The PDK used here is ASAP7 with modified .lib files: the timing, capacitance and power values were changed, while the .lef, .gds and wire RC files are unchanged. All results below are for the modified .lib, and differ from what the original PDK gives.

<file path="config.mk">
export PLATFORM = asap7
export DESIGN_NAME = if_fetch_unit_flat
export DESIGN_NICKNAME = d
export VERILOG_FILES = /design/src/rtl/if_fetch_unit_if.sv /design/src/rtl/if_fetch_unit.sv /design/src/flat_wrapper.sv
export SDC_FILE = /design/constraint.sdc
export NUM_CORES = 1
export LEC_CHECK = 0
export BUFFER_PORTS_ARGS = -buffer_cell BUFx2_ASAP7_75t_R
export CAP_MARGIN = 20
export CORE_MARGIN = 1
export CORE_UTILIZATION = 56
export CORNER = TC
export CTS_CLUSTER_SIZE = 10
export DETAILED_ROUTE_END_ITERATION = 8
export GPL_ROUTABILITY_DRIVEN = 0
export PLACE_DENSITY_LB_ADDON = 0.1
export SYNTH_ARGS = -nofsm -noshare
export SYNTH_HDL_FRONTEND = slang
export SYNTH_SLANG_ARGS = --single-unit
export TC_NLDM_LIB_FILES = /design/modified/asap7sc7p5t_AO_RVT_TT_nldm_211120.lib /design/modified/asap7sc7p5t_INVBUF_RVT_TT_nldm_220122.lib /design/modified/asap7sc7p5t_OA_RVT_TT_nldm_211120.lib /design/modified/asap7sc7p5t_SIMPLE_RVT_TT_nldm_211120.lib /design/modified/asap7sc7p5t_SEQ_RVT_TT_nldm_220123.lib
export TNS_END_PERCENT = 10
</file>
<file path="constraint.sdc">
# times in ps, capacitances in fF
create_clock -name clk -period 1565 [get_ports clk]
set_input_delay 156.5 -clock clk [delete_from_list [all_inputs] [get_ports clk]]
set_output_delay 156.5 -clock clk [all_outputs]
set_load 5 [all_outputs]
</file>
<file path="src/rtl/if_fetch_unit_if.sv">
// Instruction-memory bus between the fetch stage (master) and imem (slave).
// Request: one transfer per cycle where req_valid && req_ready; response: rsp_valid is a one-cycle, unstallable pulse.
interface if_fetch_unit_if #(
  parameter int IW = 32,
  parameter int AW = 32
);
  logic          imem_req_valid;
  logic          imem_req_ready;
  logic [AW-1:0] imem_req_addr;
  logic          imem_rsp_valid;
  logic [IW-1:0] imem_rsp_data;

  modport master (
    output imem_req_valid,
    output imem_req_addr,
    input  imem_req_ready,
    input  imem_rsp_valid,
    input  imem_rsp_data
  );

  modport slave (
    input  imem_req_valid,
    input  imem_req_addr,
    output imem_req_ready,
    output imem_rsp_valid,
    output imem_rsp_data
  );
endinterface

</file>
<file path="src/rtl/if_fetch_unit.sv">
// Instruction fetch stage: PC, credit-limited imem requests, 2-entry response queue, redirect/drain.
// Optional delivered-instruction counter enabled by defining IF_FETCH_CNT_EN.
module if_fetch_unit #(
  parameter int            IW       = 32,
  parameter int            AW       = 32,
  parameter logic [AW-1:0] RESET_PC = '0
) (
  input  logic              clk,
  input  logic              rst,
  if_fetch_unit_if.master   imem,
  input  logic              redirect_valid,
  input  logic [AW-1:0]     redirect_pc,
  input  logic              stall,
  output logic [IW-1:0]     instruction_out,
  output logic              instr_valid,
  output logic [AW-1:0]     instr_pc,
  output logic [31:0]       fetch_count,
  output logic              state_dbg
);

  typedef enum logic {FETCH = 1'b0, DRAIN = 1'b1} state_t;

  state_t        state, state_n;
  logic [AW-1:0] pc, pc_n;
  logic [1:0]    os, os_n;
  logic [1:0]    drop, drop_n;
  logic [1:0]    cnt;
  logic [AW-1:0] f_pc  [2];
  logic [IW-1:0] f_ins [2];
  logic          hs, rsp, pop, push, flush;
  logic [AW-1:0] rsp_pc;

  assign imem.imem_req_valid = !rst && (state == FETCH) && !redirect_valid &&
                               (({1'b0, os} + {1'b0, cnt}) < 3'd2);
  assign imem.imem_req_addr  = pc;

  assign hs  = imem.imem_req_valid && imem.imem_req_ready;
  assign rsp = imem.imem_rsp_valid;

  assign instr_valid     = (cnt != 2'd0);
  assign instruction_out = instr_valid ? f_ins[0] : '0;
  assign instr_pc        = instr_valid ? f_pc[0]  : '0;
  assign pop             = instr_valid && !stall;
  assign state_dbg       = (state == DRAIN);

  // In FETCH every outstanding request belongs to the current stream, so the
  // oldest one was issued os words behind the PC.
  assign rsp_pc = pc - {{(AW-4){1'b0}}, os, 2'b00};

  always_comb begin
    state_n = state;
    pc_n    = pc;
    os_n    = os + {1'b0, hs} - {1'b0, rsp};
    drop_n  = drop;
    push    = 1'b0;
    flush   = 1'b0;
    if (redirect_valid) begin
      flush   = 1'b1;
      pc_n    = redirect_pc;
      drop_n  = os_n;
      state_n = (os_n != 2'd0) ? DRAIN : FETCH;
    end else begin
      case (state)
        FETCH: begin
          if (hs) pc_n = pc + AW'(4);
          push = rsp;
        end
        DRAIN: begin
          if (rsp) begin
            drop_n = drop - 2'd1;
            if (drop == 2'd1) state_n = FETCH;
          end
        end
        default: state_n = FETCH;
      endcase
    end
  end

  always_ff @(posedge clk or posedge rst) begin
    if (rst) begin
      state <= FETCH;
      pc    <= RESET_PC;
      os    <= 2'd0;
      drop  <= 2'd0;
    end else begin
      state <= state_n;
      pc    <= pc_n;
      os    <= os_n;
      drop  <= drop_n;
    end
  end

  // Entry 0 is always the head; entry 1 shifts down on a pop.
  always_ff @(posedge clk or posedge rst) begin
    if (rst) begin
      cnt      <= 2'd0;
      f_pc[0]  <= '0;
      f_pc[1]  <= '0;
      f_ins[0] <= '0;
      f_ins[1] <= '0;
    end else if (flush) begin
      cnt <= 2'd0;
    end else begin
      case ({push, pop})
        2'b10: begin
          if (cnt == 2'd0) begin
            f_pc[0]  <= rsp_pc;
            f_ins[0] <= imem.imem_rsp_data;
          end else begin
            f_pc[1]  <= rsp_pc;
            f_ins[1] <= imem.imem_rsp_data;
          end
          cnt <= cnt + 2'd1;
        end
        2'b01: begin
          f_pc[0]  <= f_pc[1];
          f_ins[0] <= f_ins[1];
          cnt      <= cnt - 2'd1;
        end
        2'b11: begin
          if (cnt == 2'd1) begin
            f_pc[0]  <= rsp_pc;
            f_ins[0] <= imem.imem_rsp_data;
          end else begin
            f_pc[0]  <= f_pc[1];
            f_ins[0] <= f_ins[1];
            f_pc[1]  <= rsp_pc;
            f_ins[1] <= imem.imem_rsp_data;
          end
        end
        default: cnt <= cnt;
      endcase
    end
  end

`ifdef IF_FETCH_CNT_EN
  logic [31:0] fetch_cnt_q;
  always_ff @(posedge clk or posedge rst) begin
    if (rst)      fetch_cnt_q <= 32'd0;
    else if (pop) fetch_cnt_q <= fetch_cnt_q + 32'd1;
  end
  assign fetch_count = fetch_cnt_q;
`else
  assign fetch_count = 32'd0;
`endif

endmodule

</file>
<file path="src/flat_wrapper.sv">
// flat-port wrapper written by rule: the top's interface ports become plain ports
module if_fetch_unit_flat 
#(
  parameter int            IW       = 32,
  parameter int            AW       = 32,
  parameter logic [AW-1:0] RESET_PC = '0
)
  (clk, rst, redirect_valid, redirect_pc, stall, instruction_out, instr_valid, instr_pc, fetch_count, state_dbg, imem_imem_req_valid, imem_imem_req_addr, imem_imem_req_ready, imem_imem_rsp_valid, imem_imem_rsp_data);
  if_fetch_unit_if #(.IW(IW), .AW(AW)) imem_i ();
  input  logic clk;
  input  logic rst;
  input  logic redirect_valid;
  input  logic [AW-1:0] redirect_pc;
  input  logic stall;
  output logic [IW-1:0] instruction_out;
  output logic instr_valid;
  output logic [AW-1:0] instr_pc;
  output logic [31:0] fetch_count;
  output logic state_dbg;
  output wire logic [$bits(imem_i.imem_req_valid)-1:0] imem_imem_req_valid;
  output wire logic [$bits(imem_i.imem_req_addr)-1:0] imem_imem_req_addr;
  input wire logic [$bits(imem_i.imem_req_ready)-1:0] imem_imem_req_ready;
  input wire logic [$bits(imem_i.imem_rsp_valid)-1:0] imem_imem_rsp_valid;
  input wire logic [$bits(imem_i.imem_rsp_data)-1:0] imem_imem_rsp_data;
  assign imem_imem_req_valid = imem_i.imem_req_valid;
  assign imem_imem_req_addr = imem_i.imem_req_addr;
  assign imem_i.imem_req_ready = imem_imem_req_ready;
  assign imem_i.imem_rsp_valid = imem_imem_rsp_valid;
  assign imem_i.imem_rsp_data = imem_imem_rsp_data;
  if_fetch_unit #(.IW(IW), .AW(AW), .RESET_PC(RESET_PC)) u_core (.clk(clk), .rst(rst), .imem(imem_i), .redirect_valid(redirect_valid), .redirect_pc(redirect_pc), .stall(stall), .instruction_out(instruction_out), .instr_valid(instr_valid), .instr_pc(instr_pc), .fetch_count(fetch_count), .state_dbg(state_dbg));
endmodule
</file>
<file path="asap7_excerpts/config.mk">
# From asap7/config.mk (excerpt)
# A value set with ?= is a default, which the design's own settings replace.
export DONT_USE_CELLS          = *x1p*_ASAP7* *xp*_ASAP7*
export DONT_USE_CELLS          += SDF* ICG*
export PLACE_DENSITY ?= 0.60
export MIN_ROUTING_LAYER       ?= M2
export MIN_CLK_ROUTING_LAYER   ?= M4
export MAX_ROUTING_LAYER       ?= M7
</file>
<file path="asap7_excerpts/tech.lef">
# From asap7/lef/asap7_tech_1x_201209.lef (excerpt)
LAYER M1
  TYPE ROUTING ;
  DIRECTION VERTICAL ;
  PITCH 0.036 ;
  WIDTH 0.018 ;
END M1
LAYER M2
  TYPE ROUTING ;
  DIRECTION HORIZONTAL ;
  WIDTH 0.018 ;
  PITCH 0.045 0.036 ;
END M2
LAYER M3
  TYPE ROUTING ;
  DIRECTION VERTICAL ;
  PITCH 0.036 ;
  WIDTH 0.018 ;
END M3
LAYER M4
  TYPE ROUTING ;
  DIRECTION HORIZONTAL ;
  PITCH 0.048 ;
  WIDTH 0.024 ;
END M4
LAYER M5
  TYPE ROUTING ;
  DIRECTION VERTICAL ;
  PITCH 0.048 ;
  WIDTH 0.024 ;
END M5
LAYER M6
  TYPE ROUTING ;
  DIRECTION HORIZONTAL ;
  PITCH 0.064 ;
  WIDTH 0.032 ;
END M6
LAYER M7
  TYPE ROUTING ;
  DIRECTION VERTICAL ;
  PITCH 0.064 ;
  WIDTH 0.032 ;
  TYPE ROUTING ;
  DIRECTION VERTICAL ;
END M7
# From asap7/lef/asap7sc7p5t_28_R_1x_220121a.lef (excerpt)
SITE asap7sc7p5t
  CLASS CORE ;
  SIZE 0.054 BY 0.270 ;
END asap7sc7p5t
</file>
<file path="asap7_excerpts/setRC.tcl">
# From asap7/setRC.tcl (excerpt)
# kohm/um and fF/um, for estimates until the routed wires are extracted.
set_layer_rc -layer M2 -resistance 4.62311E-02 -capacitance 1.84542E-01
set_layer_rc -layer M3 -resistance 3.63251E-02 -capacitance 1.53955E-01
set_layer_rc -layer M4 -resistance 2.03083E-02 -capacitance 1.89434E-01
set_layer_rc -layer M5 -resistance 1.93005E-02 -capacitance 1.71593E-01
set_layer_rc -layer M6 -resistance 1.18619E-02 -capacitance 1.76146E-01
set_layer_rc -layer M7 -resistance 1.25311E-02 -capacitance 1.47030E-01
set_wire_rc -signal -resistance 3.23151E-02 -capacitance 1.73323E-01
set_wire_rc -clock -resistance 5.13971E-02 -capacitance 1.44549E-01
</file>
<file path="asap7_excerpts/modified/cells.lib">
/* modified .lib (not the original values) */
/* An excerpt, not the whole library; the values are the modified ones that the flow read. It holds,
   for a selection of cell families, the type with the most instances after synthesis of the first
   run. Some cells of the worst setup path after synthesis of the first run are included. Delay
   tables are given for some arcs of that path, cut to the rows and columns near its slews and
   loads. Further tables are examples, with their first few index points only. Units and nominal
   conditions, the same in each file, are given once. Other cells, attributes and tables are
   omitted. */
/* /design/modified/asap7sc7p5t_AO_RVT_TT_nldm_211120.lib (modified) */
library (asap7sc7p5t_AO_RVT_TT_nldm_211120) {
  delay_model : table_lookup;
  capacitive_load_unit (1,ff);
  leakage_power_unit : "1pW";
  time_unit : "1ps";
  voltage_unit : "1V";
  nom_voltage : 0.7;
  lu_table_template (delay_template_7x7_x1) {
    variable_1 : input_net_transition;
    variable_2 : total_output_net_capacitance;
  }
  cell (AO21x1_ASAP7_75t_R) {
    area : 0.08748;
    leakage_power () {
      value : 196.559;
    }
    pin (Y) {
      direction : output;
      function : "(A1 * A2) + (B)";
      timing () {
        related_pin : "A1";
        timing_sense : positive_unate;
        timing_type : combinational;
        cell_rise (delay_template_7x7_x1) {
          index_1 ("5, 10, 20");
          index_2 ("0.72, 1.44, 2.88");
          values ( \
            "15.3139, 18.3197, 23.7814", \
            "16.3315, 19.3358, 24.7925", \
            "18.2006, 21.2081, 26.6759" \
          );
        }
      }
    }
    pin (A1) {
      direction : input;
      capacitance : 0.517103;
      rise_capacitance : 0.517103;
      fall_capacitance : 0.509155;
    }
    pin (A2) {
      direction : input;
      capacitance : 0.530119;
      rise_capacitance : 0.530119;
      fall_capacitance : 0.529737;
    }
    pin (B) {
      direction : input;
      capacitance : 0.530785;
      rise_capacitance : 0.524994;
      fall_capacitance : 0.530785;
    }
  }
}
/* /design/modified/asap7sc7p5t_INVBUF_RVT_TT_nldm_220122.lib (modified) */
library (asap7sc7p5t_INVBUF_RVT_TT_nldm_211120) {
  lu_table_template (delay_template_7x7_x1) {
    variable_1 : input_net_transition;
    variable_2 : total_output_net_capacitance;
  }
  power_lut_template (power_template_7x7_x1) {
    variable_1 : input_transition_time;
    variable_2 : total_output_net_capacitance;
  }
  cell (BUFx2_ASAP7_75t_R) {
    area : 0.0729;
    leakage_power () {
      value : 132.333;
    }
    pin (Y) {
      direction : output;
      function : "A";
      timing () {
        related_pin : "A";
        timing_sense : positive_unate;
        timing_type : combinational;
        cell_rise (delay_template_7x7_x1) {
          index_1 ("20, 40, 80");
          index_2 ("2.88, 5.76, 11.52");
          values ( \
            "20.6672, 25.5434, 34.8623", \
            "25.1424, 30.0695, 39.4283", \
            "31.1753, 36.1382, 45.5472" \
          );
        }
      }
      internal_power () {
        related_pin : "A";
        rise_power (power_template_7x7_x1) {
          index_1 ("5, 10");
          index_2 ("1.44, 2.88, 5.76");
          values ( \
            "0.114703, 0.120189, 0.125142", \
            "0.112298, 0.117328, 0.122937" \
          );
        }
      }
    }
    pin (A) {
      direction : input;
      capacitance : 0.400709;
      rise_capacitance : 0.400709;
      fall_capacitance : 0.400672;
    }
  }
  cell (INVx1_ASAP7_75t_R) {
    area : 0.04374;
    leakage_power () {
      value : 97.2017;
    }
    pin (Y) {
      direction : output;
      function : "!A";
      timing () {
        related_pin : "A";
        timing_sense : negative_unate;
        timing_type : combinational;
        cell_rise (delay_template_7x7_x1) {
          index_1 ("5, 10");
          index_2 ("11.52, 23.04, 46.08");
          values ( \
            "43.2313, 82.7241, 161.682", \
            "44.7541, 84.1934, 163.148" \
          );
        }
      }
    }
    pin (A) {
      direction : input;
      capacitance : 0.52074;
      rise_capacitance : 0.52074;
      fall_capacitance : 0.520503;
    }
  }
}
/* /design/modified/asap7sc7p5t_OA_RVT_TT_nldm_211120.lib (modified) */
library (asap7sc7p5t_OA_RVT_TT_nldm_211120) {
  lu_table_template (delay_template_7x7_x1) {
    variable_1 : input_net_transition;
    variable_2 : total_output_net_capacitance;
  }
  cell (OA211x2_ASAP7_75t_R) {
    area : 0.11664;
    leakage_power () {
      value : 160.03;
    }
    pin (Y) {
      direction : output;
      function : "(A1 * B * C) + (A2 * B * C)";
      timing () {
        related_pin : "A1";
        timing_sense : positive_unate;
        timing_type : combinational;
        cell_rise (delay_template_7x7_x1) {
          index_1 ("5, 10, 20");
          index_2 ("1.44, 2.88");
          values ( \
            "22.6628, 26.2695", \
            "23.8766, 27.4878", \
            "26.5429, 30.1411" \
          );
        }
      }
    }
    pin (A1) {
      direction : input;
      capacitance : 0.385593;
      rise_capacitance : 0.381667;
      fall_capacitance : 0.385593;
    }
    pin (A2) {
      direction : input;
      capacitance : 0.408357;
      rise_capacitance : 0.408154;
      fall_capacitance : 0.408357;
    }
    pin (B) {
      direction : input;
      capacitance : 0.311111;
      rise_capacitance : 0.311111;
      fall_capacitance : 0.306164;
    }
    pin (C) {
      direction : input;
      capacitance : 0.319519;
      rise_capacitance : 0.319519;
      fall_capacitance : 0.312726;
    }
  }
}
/* /design/modified/asap7sc7p5t_SIMPLE_RVT_TT_nldm_211120.lib (modified) */
library (asap7sc7p5t_SIMPLE_RVT_TT_nldm_211120) {
  lu_table_template (delay_template_7x7_x1) {
    variable_1 : input_net_transition;
    variable_2 : total_output_net_capacitance;
  }
  power_lut_template (power_template_7x7_x1) {
    variable_1 : input_transition_time;
    variable_2 : total_output_net_capacitance;
  }
  cell (AND2x2_ASAP7_75t_R) {
    area : 0.08748;
    leakage_power () {
      value : 272.611;
    }
    pin (Y) {
      direction : output;
      function : "(A * B)";
    }
    pin (A) {
      direction : input;
      capacitance : 0.362494;
      rise_capacitance : 0.362494;
      fall_capacitance : 0.352577;
    }
    pin (B) {
      direction : input;
      capacitance : 0.394741;
      rise_capacitance : 0.394519;
      fall_capacitance : 0.394741;
    }
  }
  cell (AND5x1_ASAP7_75t_R) {
    area : 0.11664;
    pin (Y) {
      direction : output;
      function : "(A * B * C * D * E)";
      timing () {
        related_pin : "C";
        timing_sense : positive_unate;
        timing_type : combinational;
        cell_rise (delay_template_7x7_x1) {
          index_1 ("160, 320");
          index_2 ("5.76, 11.52, 23.04");
          values ( \
            "98.8332, 128.052, 184.216", \
            "113.596, 142.958, 199.16" \
          );
        }
      }
    }
    pin (A) {
      direction : input;
      capacitance : 0.38659;
      rise_capacitance : 0.385157;
      fall_capacitance : 0.38659;
    }
    pin (B) {
      direction : input;
      capacitance : 0.350747;
      rise_capacitance : 0.350747;
      fall_capacitance : 0.342735;
    }
    pin (C) {
      direction : input;
      capacitance : 0.35005;
      rise_capacitance : 0.35005;
      fall_capacitance : 0.341164;
    }
    pin (D) {
      direction : input;
      capacitance : 0.35113;
      rise_capacitance : 0.35113;
      fall_capacitance : 0.34145;
    }
    pin (E) {
      direction : input;
      capacitance : 0.378768;
      rise_capacitance : 0.378768;
      fall_capacitance : 0.368336;
    }
  }
  cell (FAx1_ASAP7_75t_R) {
    area : 0.20412;
    leakage_power () {
      value : 352.234;
    }
    pin (CON) {
      direction : output;
      function : "(!A * !B) + (!A * !CI) + (!B * !CI)";
      timing () {
        related_pin : "A";
        timing_sense : negative_unate;
        timing_type : combinational;
        cell_rise (delay_template_7x7_x1) {
          index_1 ("5, 10, 20");
          index_2 ("0.72, 1.44, 2.88");
          values ( \
            "20.2065, 26.134, 37.9241", \
            "21.8896, 27.8737, 39.6494", \
            "24.9013, 30.8779, 42.7005" \
          );
        }
      }
    }
    pin (SN) {
      direction : output;
      function : "(A * B * !CI) + (A * !B * CI) + (!A * B * CI) + (!A * !B * !CI)";
    }
    pin (A) {
      direction : input;
      capacitance : 1.40676;
      rise_capacitance : 1.40393;
      fall_capacitance : 1.40676;
    }
    pin (B) {
      direction : input;
      capacitance : 1.53747;
      rise_capacitance : 1.53681;
      fall_capacitance : 1.53747;
    }
    pin (CI) {
      direction : input;
      capacitance : 1.15073;
      rise_capacitance : 1.14907;
      fall_capacitance : 1.15073;
    }
  }
  cell (NAND2x1_ASAP7_75t_R) {
    area : 0.08748;
    leakage_power () {
      value : 122.256;
    }
    pin (Y) {
      direction : output;
      function : "(!A) + (!B)";
      timing () {
        related_pin : "A";
        timing_sense : negative_unate;
        timing_type : combinational;
        cell_rise (delay_template_7x7_x1) {
          index_1 ("5, 10, 20");
          index_2 ("0.72, 1.44");
          values ( \
            "11.4148, 14.6754", \
            "13.3018, 16.6694", \
            "17.3258, 20.63" \
          );
        }
      }
      internal_power () {
        related_pin : "B";
        rise_power (power_template_7x7_x1) {
          index_1 ("5, 10, 20");
          index_2 ("0.72, 1.44");
          values ( \
            "0.118276, 0.122981", \
            "0.113623, 0.117309", \
            "0.10902, 0.111825" \
          );
        }
      }
    }
    pin (A) {
      direction : input;
      capacitance : 0.980281;
      rise_capacitance : 0.980281;
      fall_capacitance : 0.944431;
    }
    pin (B) {
      direction : input;
      capacitance : 0.980428;
      rise_capacitance : 0.978955;
      fall_capacitance : 0.980428;
    }
  }
  cell (NOR2x1_ASAP7_75t_R) {
    area : 0.08748;
    leakage_power () {
      value : 154.278;
    }
    pin (Y) {
      direction : output;
      function : "(!A * !B)";
      timing () {
        related_pin : "A";
        timing_sense : negative_unate;
        timing_type : combinational;
        cell_rise (delay_template_7x7_x1) {
          index_1 ("5, 10");
          index_2 ("0.72, 1.44");
          values ( \
            "10.5406, 13.727", \
            "12.2483, 15.4599" \
          );
        }
      }
    }
    pin (A) {
      direction : input;
      capacitance : 1.07146;
      rise_capacitance : 1.03121;
      fall_capacitance : 1.07146;
    }
    pin (B) {
      direction : input;
      capacitance : 1.08838;
      rise_capacitance : 1.08838;
      fall_capacitance : 1.08574;
    }
  }
  cell (OR3x1_ASAP7_75t_R) {
    area : 0.08748;
    leakage_power () {
      value : 116.568;
    }
    pin (Y) {
      direction : output;
      function : "(A) + (B) + (C)";
      timing () {
        related_pin : "A";
        timing_sense : positive_unate;
        timing_type : combinational;
        cell_rise (delay_template_7x7_x1) {
          index_1 ("5, 10, 20");
          index_2 ("0.72, 1.44, 2.88");
          values ( \
            "9.84548, 12.1101, 16.4137", \
            "11.0855, 13.3458, 17.6563", \
            "13.213, 15.4788, 19.794" \
          );
        }
      }
    }
    pin (A) {
      direction : input;
      capacitance : 0.502783;
      rise_capacitance : 0.502783;
      fall_capacitance : 0.501;
    }
    pin (B) {
      direction : input;
      capacitance : 0.470103;
      rise_capacitance : 0.460482;
      fall_capacitance : 0.470103;
    }
    pin (C) {
      direction : input;
      capacitance : 0.470346;
      rise_capacitance : 0.459827;
      fall_capacitance : 0.470346;
    }
  }
  cell (TIEHIx1_ASAP7_75t_R) {
    area : 0.04374;
    leakage_power () {
      value : 1.22757;
    }
    pin (H) {
      direction : output;
      function : "1";
    }
  }
  cell (XNOR2x2_ASAP7_75t_R) {
    area : 0.16038;
    leakage_power () {
      value : 328.786;
    }
    pin (Y) {
      direction : output;
      function : "(A * B) + (!A * !B)";
      timing () {
        related_pin : "A";
        timing_sense : positive_unate;
        timing_type : combinational;
        when : "B";
        cell_rise (delay_template_7x7_x1) {
          index_1 ("5, 10, 20");
          index_2 ("1.44, 2.88");
          values ( \
            "19.4394, 22.72", \
            "20.4643, 23.7446", \
            "22.46, 25.7294" \
          );
        }
      }
    }
    pin (A) {
      direction : input;
      capacitance : 0.836483;
      rise_capacitance : 0.832818;
      fall_capacitance : 0.836483;
    }
    pin (B) {
      direction : input;
      capacitance : 0.808699;
      rise_capacitance : 0.808699;
      fall_capacitance : 0.718762;
    }
  }
}
/* /design/modified/asap7sc7p5t_SEQ_RVT_TT_nldm_220123.lib (modified) */
library (asap7sc7p5t_SEQ_RVT_TT_nldm_220123) {
  lu_table_template (delay_template_7x7) {
    variable_1 : input_net_transition;
    variable_2 : total_output_net_capacitance;
  }
  power_lut_template (passive_power_template_7x1) {
    variable_1 : input_transition_time;
  }
  cell (DFFASRHQNx1_ASAP7_75t_R) {
    area : 0.37908;
    leakage_power () {
      value : 302.983;
    }
    pin (QN) {
      direction : output;
      function : "IQN";
      timing () {
        related_pin : "CLK";
        timing_sense : non_unate;
        timing_type : rising_edge;
        cell_rise (delay_template_7x7) {
          index_1 ("5, 10, 20");
          index_2 ("0.72, 1.44");
          values ( \
            "34.8745, 38.4014", \
            "36.0473, 39.573", \
            "38.3289, 41.8664" \
          );
        }
      }
    }
    pin (CLK) {
      direction : input;
      capacitance : 0.361061;
      rise_capacitance : 0.361061;
      fall_capacitance : 0.359655;
      internal_power () {
        when : "(!D * !RESETN * !SETN * !QN)";
        rise_power (passive_power_template_7x1) {
          index_1 ("5, 10");
          values ( \
            "0.144188, 0.142618" \
          );
        }
      }
    }
    pin (D) {
      direction : input;
      capacitance : 0.43811;
      rise_capacitance : 0.43811;
      fall_capacitance : 0.435829;
    }
    pin (RESETN) {
      direction : input;
      capacitance : 0.577036;
      rise_capacitance : 0.577036;
      fall_capacitance : 0.575113;
    }
    pin (SETN) {
      direction : input;
      capacitance : 0.841971;
      rise_capacitance : 0.840247;
      fall_capacitance : 0.841971;
    }
    ff (IQN,IQNN) {
      clear : "!SETN";
      clocked_on : "CLK";
      next_state : "!D";
      preset : "!RESETN";
    }
  }
}
</file>
# results with the modified .lib
After elaboration in Yosys (flattened, before gate mapping). Index checks and enable logic that the tools add are counted.

Reductions and logical operators: 21. Equality and inequality tests: 9. Bitwise operators: 2. Add/sub/neg operators: 8. Mux-type cells: 30. Magnitude comparators: 1.

Operator list (count): 2-to-1 mux 32 bit (13); case mux 32 bit (3 select lines) (2); case mux 32 bit (2 select lines) (2); adder 32 x 3 -> 32 bit (second input constant) (1); subtractor 32 x 4 -> 32 bit (1); nonzero test 2 bit (6); 2-to-1 mux 1 bit (8); 2-to-1 mux 2 bit (4); == test 2 x 1 -> 1 bit (second input constant) (3); inequality test 2 bit (second input constant) (3); nonzero test 3 bit (2); logical AND 1 bit (5); == test 2 bit (second input constant) (2); case mux 2 bit (2 select lines) (1); AND reduction 2 bit (2); AND reduction 4 bit (1); subtractor 2 x 1 -> 2 bit (second input constant) (2); adder 2 x 2 -> 3 bit (1); logical NOT 1 bit (3); < comparator 3 x 2 -> 1 bit (second input constant) (1); AND reduction 3 bit (1); adder 2 x 1 -> 2 bit (1); adder 2 x 1 -> 2 bit (second input constant) (1); logical NOT 2 bit (1); other kinds (3) (4).

Flip-flop bits (word level): 167. Output and inout bits: 131.

Longest topological paths before layout. Gate-level depths: netlist of the first run.

Depth after elaboration: 10. Depth in mapped cells: 11. Gate-level depth less buffers: 10.

Least setup slack after synthesis of the first run. OpenSTA, ideal clock, no wires.

Kind: input to output. From: input port rst. To: output port imem_imem_req_valid. Buffers on the path: 1. Stages on the path: 3. Data arrival time: 646.7 ps. Setup slack: 761.8 ps. Data required time: 1408.5 ps. Path through: INVx1 > AND5x1 > BUFx2.

Longest elaborated chain between the ends: 4.

RTL lines: start: declaration (line flat_wrapper.sv:11) `input logic rst;`; logical NOT 1 bit (no line); logical AND 1 bit (3 in series) (line if_fetch_unit.sv:33) `assign imem.imem_req_valid = !rst && (state == FETCH) && !redirect_valid &&`; end: declaration (line flat_wrapper.sv:20) `output wire logic [$bits(imem_i.imem_req_valid)-1:0] imem_imem_req_valid;`.

No other way between the ends.

Final worst setup path of the first run.
From: input port redirect_valid. To: output port imem_imem_req_valid.

Longest elaborated chain between the ends: 3.

RTL lines: start: declaration (line flat_wrapper.sv:12) `input logic redirect_valid;`; logical NOT 1 bit (line if_fetch_unit.sv:33); logical AND 1 bit (2 in series) (line if_fetch_unit.sv:33).

No other way between the ends.

Cells and area after synthesis of the first run, for the excerpt's cell types.
Cells by type: DFFASRHQNx1 (count 167, area of all instances 63.306 um2); BUFx2 (count 123, area of all instances 8.967 um2); NAND2x1 (count 98, area of all instances 8.573 um2); NOR2x1 (count 78, area of all instances 6.823 um2); INVx1 (count 73, area of all instances 3.193 um2); AO21x1 (count 66, area of all instances 5.774 um2); OA211x2 (count 57, area of all instances 6.648 um2); AND2x2 (count 50, area of all instances 4.374 um2); XNOR2x2 (count 40, area of all instances 6.415 um2); OR3x1 (count 28, area of all instances 2.449 um2); AND5x1 (count 4, area of all instances 0.467 um2); FAx1 (count 1, area of all instances 0.204 um2); TIEHIx1 (count 1, area of all instances 0.044 um2); other types (27) (count 212, area of all instances 24.115 um2); total (count 998, area of all instances 141.353 um2).

Worst setup path after synthesis of the first run, arc by arc. OpenSTA, ideal clock, no wires.

Kind: input to output. Arrival at the input port: 156.5 ps.

Arcs: INVx1 (arc A->Y, edge in and out fall->rise, input transition 0.0 ps, fanout 168, load capacitance 96.71 fF, cell delay 333.7 ps, output arrival 490.2 ps); AND5x1 (arc C->Y, edge in and out rise->rise, input transition 733.1 ps, fanout 1, load capacitance 0.40 fF, cell delay 124.0 ps, output arrival 614.3 ps); BUFx2 (arc A->Y, edge in and out rise->rise, input transition 30.8 ps, fanout 8, load capacitance 8.46 fF, cell delay 32.4 ps, output arrival 646.7 ps).

Data arrival time: 646.7 ps. Data required time: 1408.5 ps. Setup slack: 761.8 ps.

# results with the modified .lib
==> impl_metrics.csv, run 1 <==
group,metric,value,unit
floorplanning,rows,58,
finish,drive_gt1_frac,0.330,
global_routing,grt_max_degree,93,
worst_setup_path,crit_type,"input port to output port",
floorplanning,die_w,17.9,um
logic_synthesis,syn_area,141,um^2
logic_synthesis,synth.most_common_cell,"DFFASRHQNx1",
global_routing,gr-total-overflow,0,
worst_setup_path,start_kind,"input port",
logic_synthesis,synth_area_leaders,"DFFASRHQNx1, BUFx2, NAND2x1",
finish,nets,1331,
drt,vias,9744,
logic_synthesis,ys_seq_area_frac,0.448,
clocking,cts_tree,"built",
timing,slew_viol_final,0,
clocking,cts_setup_buffers,0,
timing,finalHoldViolations,0,
logic_synthesis,synth.top_cells.by_count,"DFFASRHQNx1, BUFx2, NAND2x1",
job,drv_cap,0,
floorplanning,die_y,17.9,um
drt,antenna_left,0,
power_and_ir_drop,leakage,141,nW
min_path,hp-class,"flip-flop to flip-flop",
logic_synthesis,synth_top_cell_area_share,0.448,
floorplanning,fp.dieArea,320,um^2
logic_synthesis,synth_top_flop_cell,"DFFASRHQNx1",
finish,syn_to_final_growth,14.8,%
logic_synthesis,synthArstFlopShare,1.00,
logic_synthesis,synth_seq_cells,167,
status,status,"finished clean",
global_routing,first_global_vias,8872,
timing,clock_skew,4.51,ps
finish,utilization,0.655,
logic_synthesis,yosys.cell_types.count,40,
power_and_ir_drop,ir_drop,1.07,mV
timing,whs,37.3,ps
timing,rsz0062_at_grt,"no",
clocking,clock_sinks,167,
logic_synthesis,synth_area_leader_cell,"DFFASRHQNx1",
placement,io_buffers,168,
drt,first_iter_violations,230,
timing,timing.setup.tns,0,ps
worst_setup_path,crit_fanout,43,
floorplanning,ios,201,
timing,min_period,589,ps
clocking,ctsHoldBuffers,0,
finish,diodes,0,
clocking,clock_latency,61,ps
logic_synthesis,synthCells,998,
drt,post-route-drc-count,0,
logic_synthesis,avgSynthCellArea,0.142,um^2
global_routing,grt_pass1_wl,4.42,mm
floorplanning,start_util,0.570,
power_and_ir_drop,p_per_area,2520,nW/um^2
clocking,ctsRootBufferMaster,"BUFx4",
clocking,cts_max_level,4,
timing,setup_violations,0,
drt,firstDrtPassIters,4,
timing,relSlewSlack,0.345,
logic_synthesis,synth_warnings,1,
clocking,numCtsBuffers,17,
floorplanning,core-area,248,um^2
worst_setup_path,crit_arrival,432,ps
timing,tightest_slew,210,ps
drt,totalWireLength,2.76,mm
clocking,path_clk_slew,11,ps
clocking,clockBufferDepth,2,
drt,viasPerCell,7.02,
timing,fmax,1700,MHz
drt,avgRoutedWirePerCell,1.99,um
worst_setup_path,critPathRequiredTime,1409,ps
worst_setup_path,end_kind,"output port",
placement,hpwl,1.92,mm
clocking,post_cts_resized,0,
finish,nFillCells,1422,
timing,post-route-period-util,0.376,
global_routing,grt_use_total,0.104,
-- metrics by stage --
step           instance area (um^2)  setup WS (ps)  total power [mW]  instances
2_1_floorplan                   150            762             0.301       1195
5_1_grt                         162            959             0.428       1389
3_3_place_gp                    157            976             0.325       1356
4_1_cts                         162            976             0.411       1388
6_report                        162            976             0.409       1389
3_5_place_dp                    157            975             0.328       1356
-- layout by cell type, fill, tap and decap left out, types with 4 or more instances in the layout --
| cell type | instances |
|---|---|
| BUFx2 | 170 |
| DFFASRHQNx1 | 167 |
| TIEHIx1 | 167 |
| NAND2x1 | 98 |
| NOR2x1 | 78 |
| INVx1 | 72 |
| AO21x1 | 65 |
| OA211x2 | 57 |
| AND2x2 | 50 |
| AOI21x1 | 48 |
| OA21x2 | 44 |
| XNOR2x2 | 40 |
| TIELOx1 | 32 |
| AND3x1 | 31 |
| OR3x1 | 28 |
| BUFx10 | 16 |
| AND4x1 | 12 |
| OR2x2 | 10 |
| AO32x1 | 10 |
| AO221x1 | 9 |
| BUFx3 | 7 |
| OR4x1 | 6 |
| OR5x1 | 5 |
| INVx4 | 5 |
| AND5x1 | 4 |
| OAI22x1 | 4 |
| OAI21x1 | 4 |
-- worst paths after layout --
kind	from	end	slack, ps	depth (start not counted)
min in group asynchronous	rst	u_core.drop[0]	115	2
worst min-delay path	u_core.f_pc[18]	u_core.f_pc[18]	37	1
worst max register to register	u_core.os[0]	u_core.f_pc[63]	1166	10
worst max-delay path	redirect_valid	imem_imem_req_valid	976	4
max in group asynchronous	rst	u_core.f_ins[0]	1280	4
worst min register to register	u_core.f_pc[18]	u_core.f_pc[18]	37	1
-- per-layer routing --
| layer | part of all wire | routed length [um] | up-vias | GRT usage |
|---|---|---|---|---|
| M6 | 0 | 0 | 0 | 0 |
| M4 | 0.12 | 318 | 101 | 0.0327 |
| M5 | 0.029 | 81 | 0 | 0.0262 |
| M2 | 0.38 | 1060 | 5380 | 0.256 |
| M1 | - | - | 3612 | - |
| M7 | 0 | 0 | - | 0 |
| M3 | 0.47 | 1300 | 651 | 0.200 |
-- cells by family after synthesis --
| group | Yosys count | synth area share |
|---|---|---|
| and+or+nand+nor | 329 | 0.213 |
| AOI/OAI and AO/OA | 251 | 0.195 |
| DFF | 167 | 0.448 |
| adders and majority gates | 2 | 0.00237 |
| xor gates and xnor gates | 44 | 0.0502 |
| buffers and inverters | 203 | 0.0916 |
| other | 2 | 0.000619 |
-- final cells by class --
class / instances / area (um^2) / area share
multi-input combinational: 626 / 65.0 / 0.401
tie: 199 / 8.70 / 0.0537
inverter: 73 / 3.22 / 0.0199
sequential: 167 / 63.3 / 0.390
clock buffer: 22 / 4.51 / 0.0278
timing repair buffer: 176 / 13.2 / 0.0813
clock inverter: 10 / 0.889 / 0.00548
tap: 116 / 3.38 / 0.0209
-- state kept, by name (all words and copies together), names as in the netlist --
signal	cells
u_core.cnt	2
u_core.drop	2
u_core.f_ins	64
u_core.f_pc	64
u_core.imem.imem_req_addr	32
u_core.os	2
u_core.state_dbg	1
-- worst max-delay path, stage by stage --
cell    delay, ps
BUFx2          40
INVx1          90
AND5x1         98
BUFx2          34
-- where the power goes --
part           switching (mW)  internal (mW)  leakage [nW]
clock network          0.0411         0.0411          8.53
logic                   0.107         0.0715          99.6
registers              0.0404          0.108          32.5
total                   0.188          0.221           141
Note: power is estimated with default switching activity, not from simulation.
==> run 2: changes to the inputs <==
- ABC_AREA: not set -> 1
- CORE_UTILIZATION: 56 -> 52
- clock period: 1565 -> 520 ps (I/O delays scaled with it)
# results with the modified .lib
==> impl_metrics.csv, run 2 <==
group,metric,value,unit
worst_setup_path,worst-r2r-cell-count,6,
floorplanning,ios,201,
power_and_ir_drop,leakage,144,nW
timing,setup_violations,0,
clocking,clock_latency,62,ps
logic_synthesis,synth_top_flop_cell,"DFFASRHQNx1",
clocking,cts_max_level,4,
drt,viasPerCell,6.96,
timing,slew_viol_final,0,
global_routing,grt_pass1_wl,5.06,mm
floorplanning,die_w,19.2,um
clocking,ctsHoldBuffers,0,
worst_setup_path,crit_fanout,32,
clocking,cts_tree,"built",
power_and_ir_drop,ir_drop,3.25,mV
clocking,ctsRootBufferMaster,"BUFx4",
timing,rsz0062_at_grt,"no",
global_routing,grt_use_total,0.106,
floorplanning,fp.dieArea,370,um^2
worst_setup_path,start_kind,"flip-flop",
power_and_ir_drop,p_per_area,7110,nW/um^2
global_routing,grt_max_degree,75,
finish,mostFrequentLayoutCell,"BUFx2",
timing,min_period,341,ps
clocking,post_cts_resized,0,
finish,drive_gt1_frac,0.267,
timing,tightest_slew,190,ps
logic_synthesis,synth_seq_cells,167,
logic_synthesis,synthArstFlopShare,1.00,
drt,vias,10800,
logic_synthesis,synth_area_leaders,"DFFASRHQNx1, NOR2x1, NAND2x1",
floorplanning,core-area,292,um^2
timing,finalHoldViolations,0,
timing,clock_skew,4.57,ps
timing,relSlewSlack,0.408,
floorplanning,rows,63,
finish,syn_to_final_growth,13.8,%
worst_setup_path,crit_arrival,289,ps
worst_setup_path,end_kind,"output port",
floorplanning,start_util,0.529,
clocking,numCtsBuffers,17,
drt,post-route-drc-count,0,
timing,whs,6.57,ps
logic_synthesis,synth_area_leader_cell,"DFFASRHQNx1",
logic_synthesis,ys_seq_area_frac,0.410,
placement,numPlacedInstances,1512,
clocking,path_clk_slew,12,ps
worst_setup_path,critPathRequiredTime,468,ps
finish,nets,1476,
drt,firstDrtPassIters,4,
drt,first_iter_violations,253,
timing,fmax,2930,MHz
logic_synthesis,yosys.cell_types.count,33,
finish,final_cell_mix,"BUFx2, DFFASRHQNx1, TIEHIx1",
finish,utilization,0.602,
logic_synthesis,syn_area,155,um^2
timing,timing.setup.tns,0,ps
placement,dpl_cell_area,170,um^2
logic_synthesis,synth.top_cells.by_count,"DFFASRHQNx1, NOR2x1, NAND2x1",
min_path,hp-class,"input port to flip-flop",
clocking,cts_setup_buffers,0,
floorplanning,die_y,19.2,um
worst_setup_path,r2r-start,"u_core.cnt[0]",
clocking,clockBufferDepth,2,
drt,avgRoutedWirePerCell,2.06,um
worst_setup_path,r2r-end,"u_core.f_pc[41]",
placement,io_buffers,168,
worst_setup_path,r2r_setup_slack,183,ps
logic_synthesis,avgSynthCellArea,0.136,um^2
drt,antenna_left,0,
logic_synthesis,synth_top_cell_area_share,0.410,
logic_synthesis,synth_warnings,1,
worst_setup_path,crit_path_start,"u_core.cnt[0]",
worst_setup_path,worstSetupEndpoint,"instruction_out[4]",
logic_synthesis,synthCells,1133,
logic_synthesis,synth.most_common_cell,"DFFASRHQNx1",
drt,totalWireLength,3.18,mm
finish,final_area,176,um^2
worst_setup_path,crit_type,"flip-flop to output port",
timing,post-route-period-util,0.656,
finish,fin_cells,1544,
job,drv_cap,0,
finish,diodes,0,
status,status,"finished clean",
global_routing,first_global_vias,9848,
placement,hpwl,2.29,mm
global_routing,gr-total-overflow,0,
clocking,clock_sinks,167,
-- run 2: cell types whose count changed after synthesis, moves of 31 or more --
cell	before	now
OR2x2	10	44
XNOR2x2	40	2
BUFx3	4	35
AND2x2	50	4
NOR2x1	78	131
OA211x2	57	1
BUFx2	123	74
OAI21x1	4	75
OAI22x1	4	69
-- run 2: cell families after synthesis --
kind of cell,share of synthesized area
simple gates,0.223
compound gates,0.236
buf+inv,0.100
flops,0.410
xor+xnor,0.0302
other cells,0.000566
fa+ha+maj,0.00132
-- run 2: power breakdown --
part / internal, mW / switching [mW]
logic: 0.216 / 0.314
clock network: 0.125 / 0.132
registers: 0.324 / 0.138
-- run 2: cell type report --
cell class	count	area, um^2
Tap cell	126	3.67
Clock buffer	21	4.48
Multi-Input combinational cell	737	75.7
Sequential cell	167	63.3
Fill cell	1648	116
Inverter	102	4.75
Timing Repair Buffer	181	13.6
Tie cell	199	8.70
Clock inverter	11	1.69
-- run 2: stage by stage --
| step | power [mW] | setup WS (ps) |
|---|---|---|
| 2_1_floorplan | 0.917 | 156 |
| 3_3_place_gp | 0.986 | 151 |
| 3_5_place_dp | 0.994 | 148 |
| 4_1_cts | 1.26 | 179 |
| 5_1_grt | 1.31 | 163 |
| 6_report | 1.25 | 179 |
-- run 2: routing by layer --
layer,up-vias,routed length (um),share of wire,GRT usage
M7,-,0,0,0
M6,0,0,0,0
M5,0,97,0.031,0.0270
M4,109,334,0.11,0.0331
M3,644,1500,0.47,0.201
M2,5969,1240,0.39,0.262
M1,4031,-,-,-
-- run 2: worst min path at each step --
stage / from / endpoint / depth (start not counted)
6_report: redirect_pc[22] / u_core.imem.imem_req_addr[22] / 3
3_3_place_gp: u_core.f_pc[19] / u_core.f_pc[19] / 1
4_1_cts: redirect_pc[22] / u_core.imem.imem_req_addr[22] / 3
2_1_floorplan: u_core.f_pc[19] / u_core.f_pc[19] / 1
3_5_place_dp: u_core.f_pc[19] / u_core.f_pc[19] / 1
5_1_grt: redirect_pc[22] / u_core.imem.imem_req_addr[22] / 3
-- run 2: critical path: stages (launching register included) --
cell         delay (ps)
DFFASRHQNx1          58
NAND2x2              20
INVx2                21
BUFx3                45
NOR2x1               26
BUFx2                27
==> run 3: changes to the inputs <==
- clock period: 520 -> 310 ps (I/O delays scaled with it)
# results with the modified .lib
==> impl_metrics.csv, run 3 (same netlist as run 2, synthesis figures left out) <==
group,metric,value,unit
power_and_ir_drop,ir_drop,5.02,mV
finish,drive_gt1_frac,0.307,
finish,diodes,0,
floorplanning,die_w,19.2,um
drt,first_iter_violations,266,
clocking,post_cts_resized,0,
placement,hpwl,2.35,mm
timing,tightest_slew,185,ps
drt,post-route-drc-count,0,
drt,vias,11100,
finish,mostFrequentLayoutCell,"BUFx2",
finish,final_cell_mix,"BUFx2, DFFASRHQNx1, TIEHIx1",
finish,nets,1558,
global_routing,first_global_vias,10300,
min_path,hp-class,"input port to flip-flop",
finish,nFillCells,1656,
worst_setup_path,crit_fanout,16,
placement,dp_slack,38.4,ps
timing,clock_skew,4.70,ps
worst_setup_path,start_kind,"flip-flop",
drt,totalWireLength,3.26,mm
drt,antenna_left,0,
timing,relSlewSlack,0.423,
clocking,clockBufferDepth,2,
timing,timing.setup.tns,0,ps
timing,post-route-period-util,0.938,
timing,setup_violations,0,
power_and_ir_drop,leakage,152,nW
clocking,clock_latency,62,ps
worst_setup_path,end_kind,"output port",
finish,fin_cells,1626,
global_routing,grt_use_total,0.108,
floorplanning,ios,201,
timing,finalHoldViolations,0,
worst_setup_path,crit_arrival,260,ps
clocking,cts_tree,"built",
finish,syn_to_final_growth,17.8,%
timing,slew_viol_final,0,
floorplanning,core-area,292,um^2
status,status,"finished clean",
clocking,cts_max_level,4,
timing,fin_ws,19.1,ps
floorplanning,fp.dieArea,370,um^2
timing,min_period,291,ps
clocking,numCtsBuffers,17,
worst_setup_path,critPathRequiredTime,279,ps
placement,numPlacedInstances,1529,
floorplanning,start_util,0.529,
global_routing,gr-total-overflow,0,
drt,viasPerCell,6.81,
clocking,path_clk_slew,13,ps
global_routing,grt_max_degree,121,
drt,avgRoutedWirePerCell,2.01,um
job,drv_cap,0,
timing,fmax,3440,MHz
clocking,clock_sinks,167,
floorplanning,die_y,19.2,um
worst_setup_path,crit_type,"flip-flop to output port",
global_routing,grt_pass1_wl,5.20,mm
clocking,ctsRootBufferMaster,"BUFx4",
placement,io_buffers,168,
power_and_ir_drop,p_per_area,11600,nW/um^2
floorplanning,rows,63,
timing,rsz0062_at_grt,"no",
drt,firstDrtPassIters,4,
-- run 3: per-stage QoR --
stage               instance area, um^2   util  hold slack [ps]  power [mW]
floorplan                           163      -             34.9        1.54
finish                              182  0.624             2.50        2.12
CTS                                 182  0.622            0.380        2.13
detailed placement                  172  0.588             37.1        1.68
global placement                    172  0.588             37.1        1.67
global route                        182  0.624           0.0287        2.22
-- run 3: report_power, final --
group	total, mW	leakage, nW	internal, mW	switching [mW]
clock	0.429	8.52	0.224	0.205
sequential	0.776	32.2	0.545	0.232
combinational	0.915	112	0.378	0.537
-- run 3: metal layers --
metal	track usage	routed length, um	vias up
M6	0	0	0
M4	0.0310	335	113
M2	0.265	1280	6069
M1	-	-	4195
M5	0.0242	94	0
M7	0	0	-
M3	0.213	1560	689
-- run 3: final timing paths --
path / startpoint / slack (ps) / to / depth (start not counted)
max reg2reg: u_core.os[0] / 36 / u_core.f_pc[23] / 9
min reg2reg: u_core.f_pc[12] / 37 / u_core.f_pc[12] / 1
min in group asynchronous: rst / 5 / u_core.imem.imem_req_addr[1] / 4
max: u_core.cnt[0] / 19 / instr_pc[23] / 5
max in group asynchronous: rst / 210 / u_core.f_ins[32] / 5
min: redirect_pc[6] / 3 / u_core.imem.imem_req_addr[6] / 4
-- run 3: layout make-up --
class	count	area, um^2	area share
Sequential cell	167	63.3	0.348
Multi-Input combinational cell	737	75.7	0.416
Inverter	102	4.75	0.0261
Clock inverter	10	0.700	0.00384
Timing Repair Buffer	263	20.4	0.112
Tie cell	199	8.70	0.0478
Clock buffer	22	4.87	0.0267
Tap cell	126	3.67	0.0202
-- run 3: repair_timing --
action,CTS,global route
hold endpoints to repair,94,5
hold buffers,60,5
setup buffers,0,0
-- run 3: critical path, cell delays in order (launching register included) --
cell and delay, ps:
DFFASRHQNx1 58, NAND2x2 25, INVx2 32, BUFx6f 33
NOR2x1 15, BUFx2 24
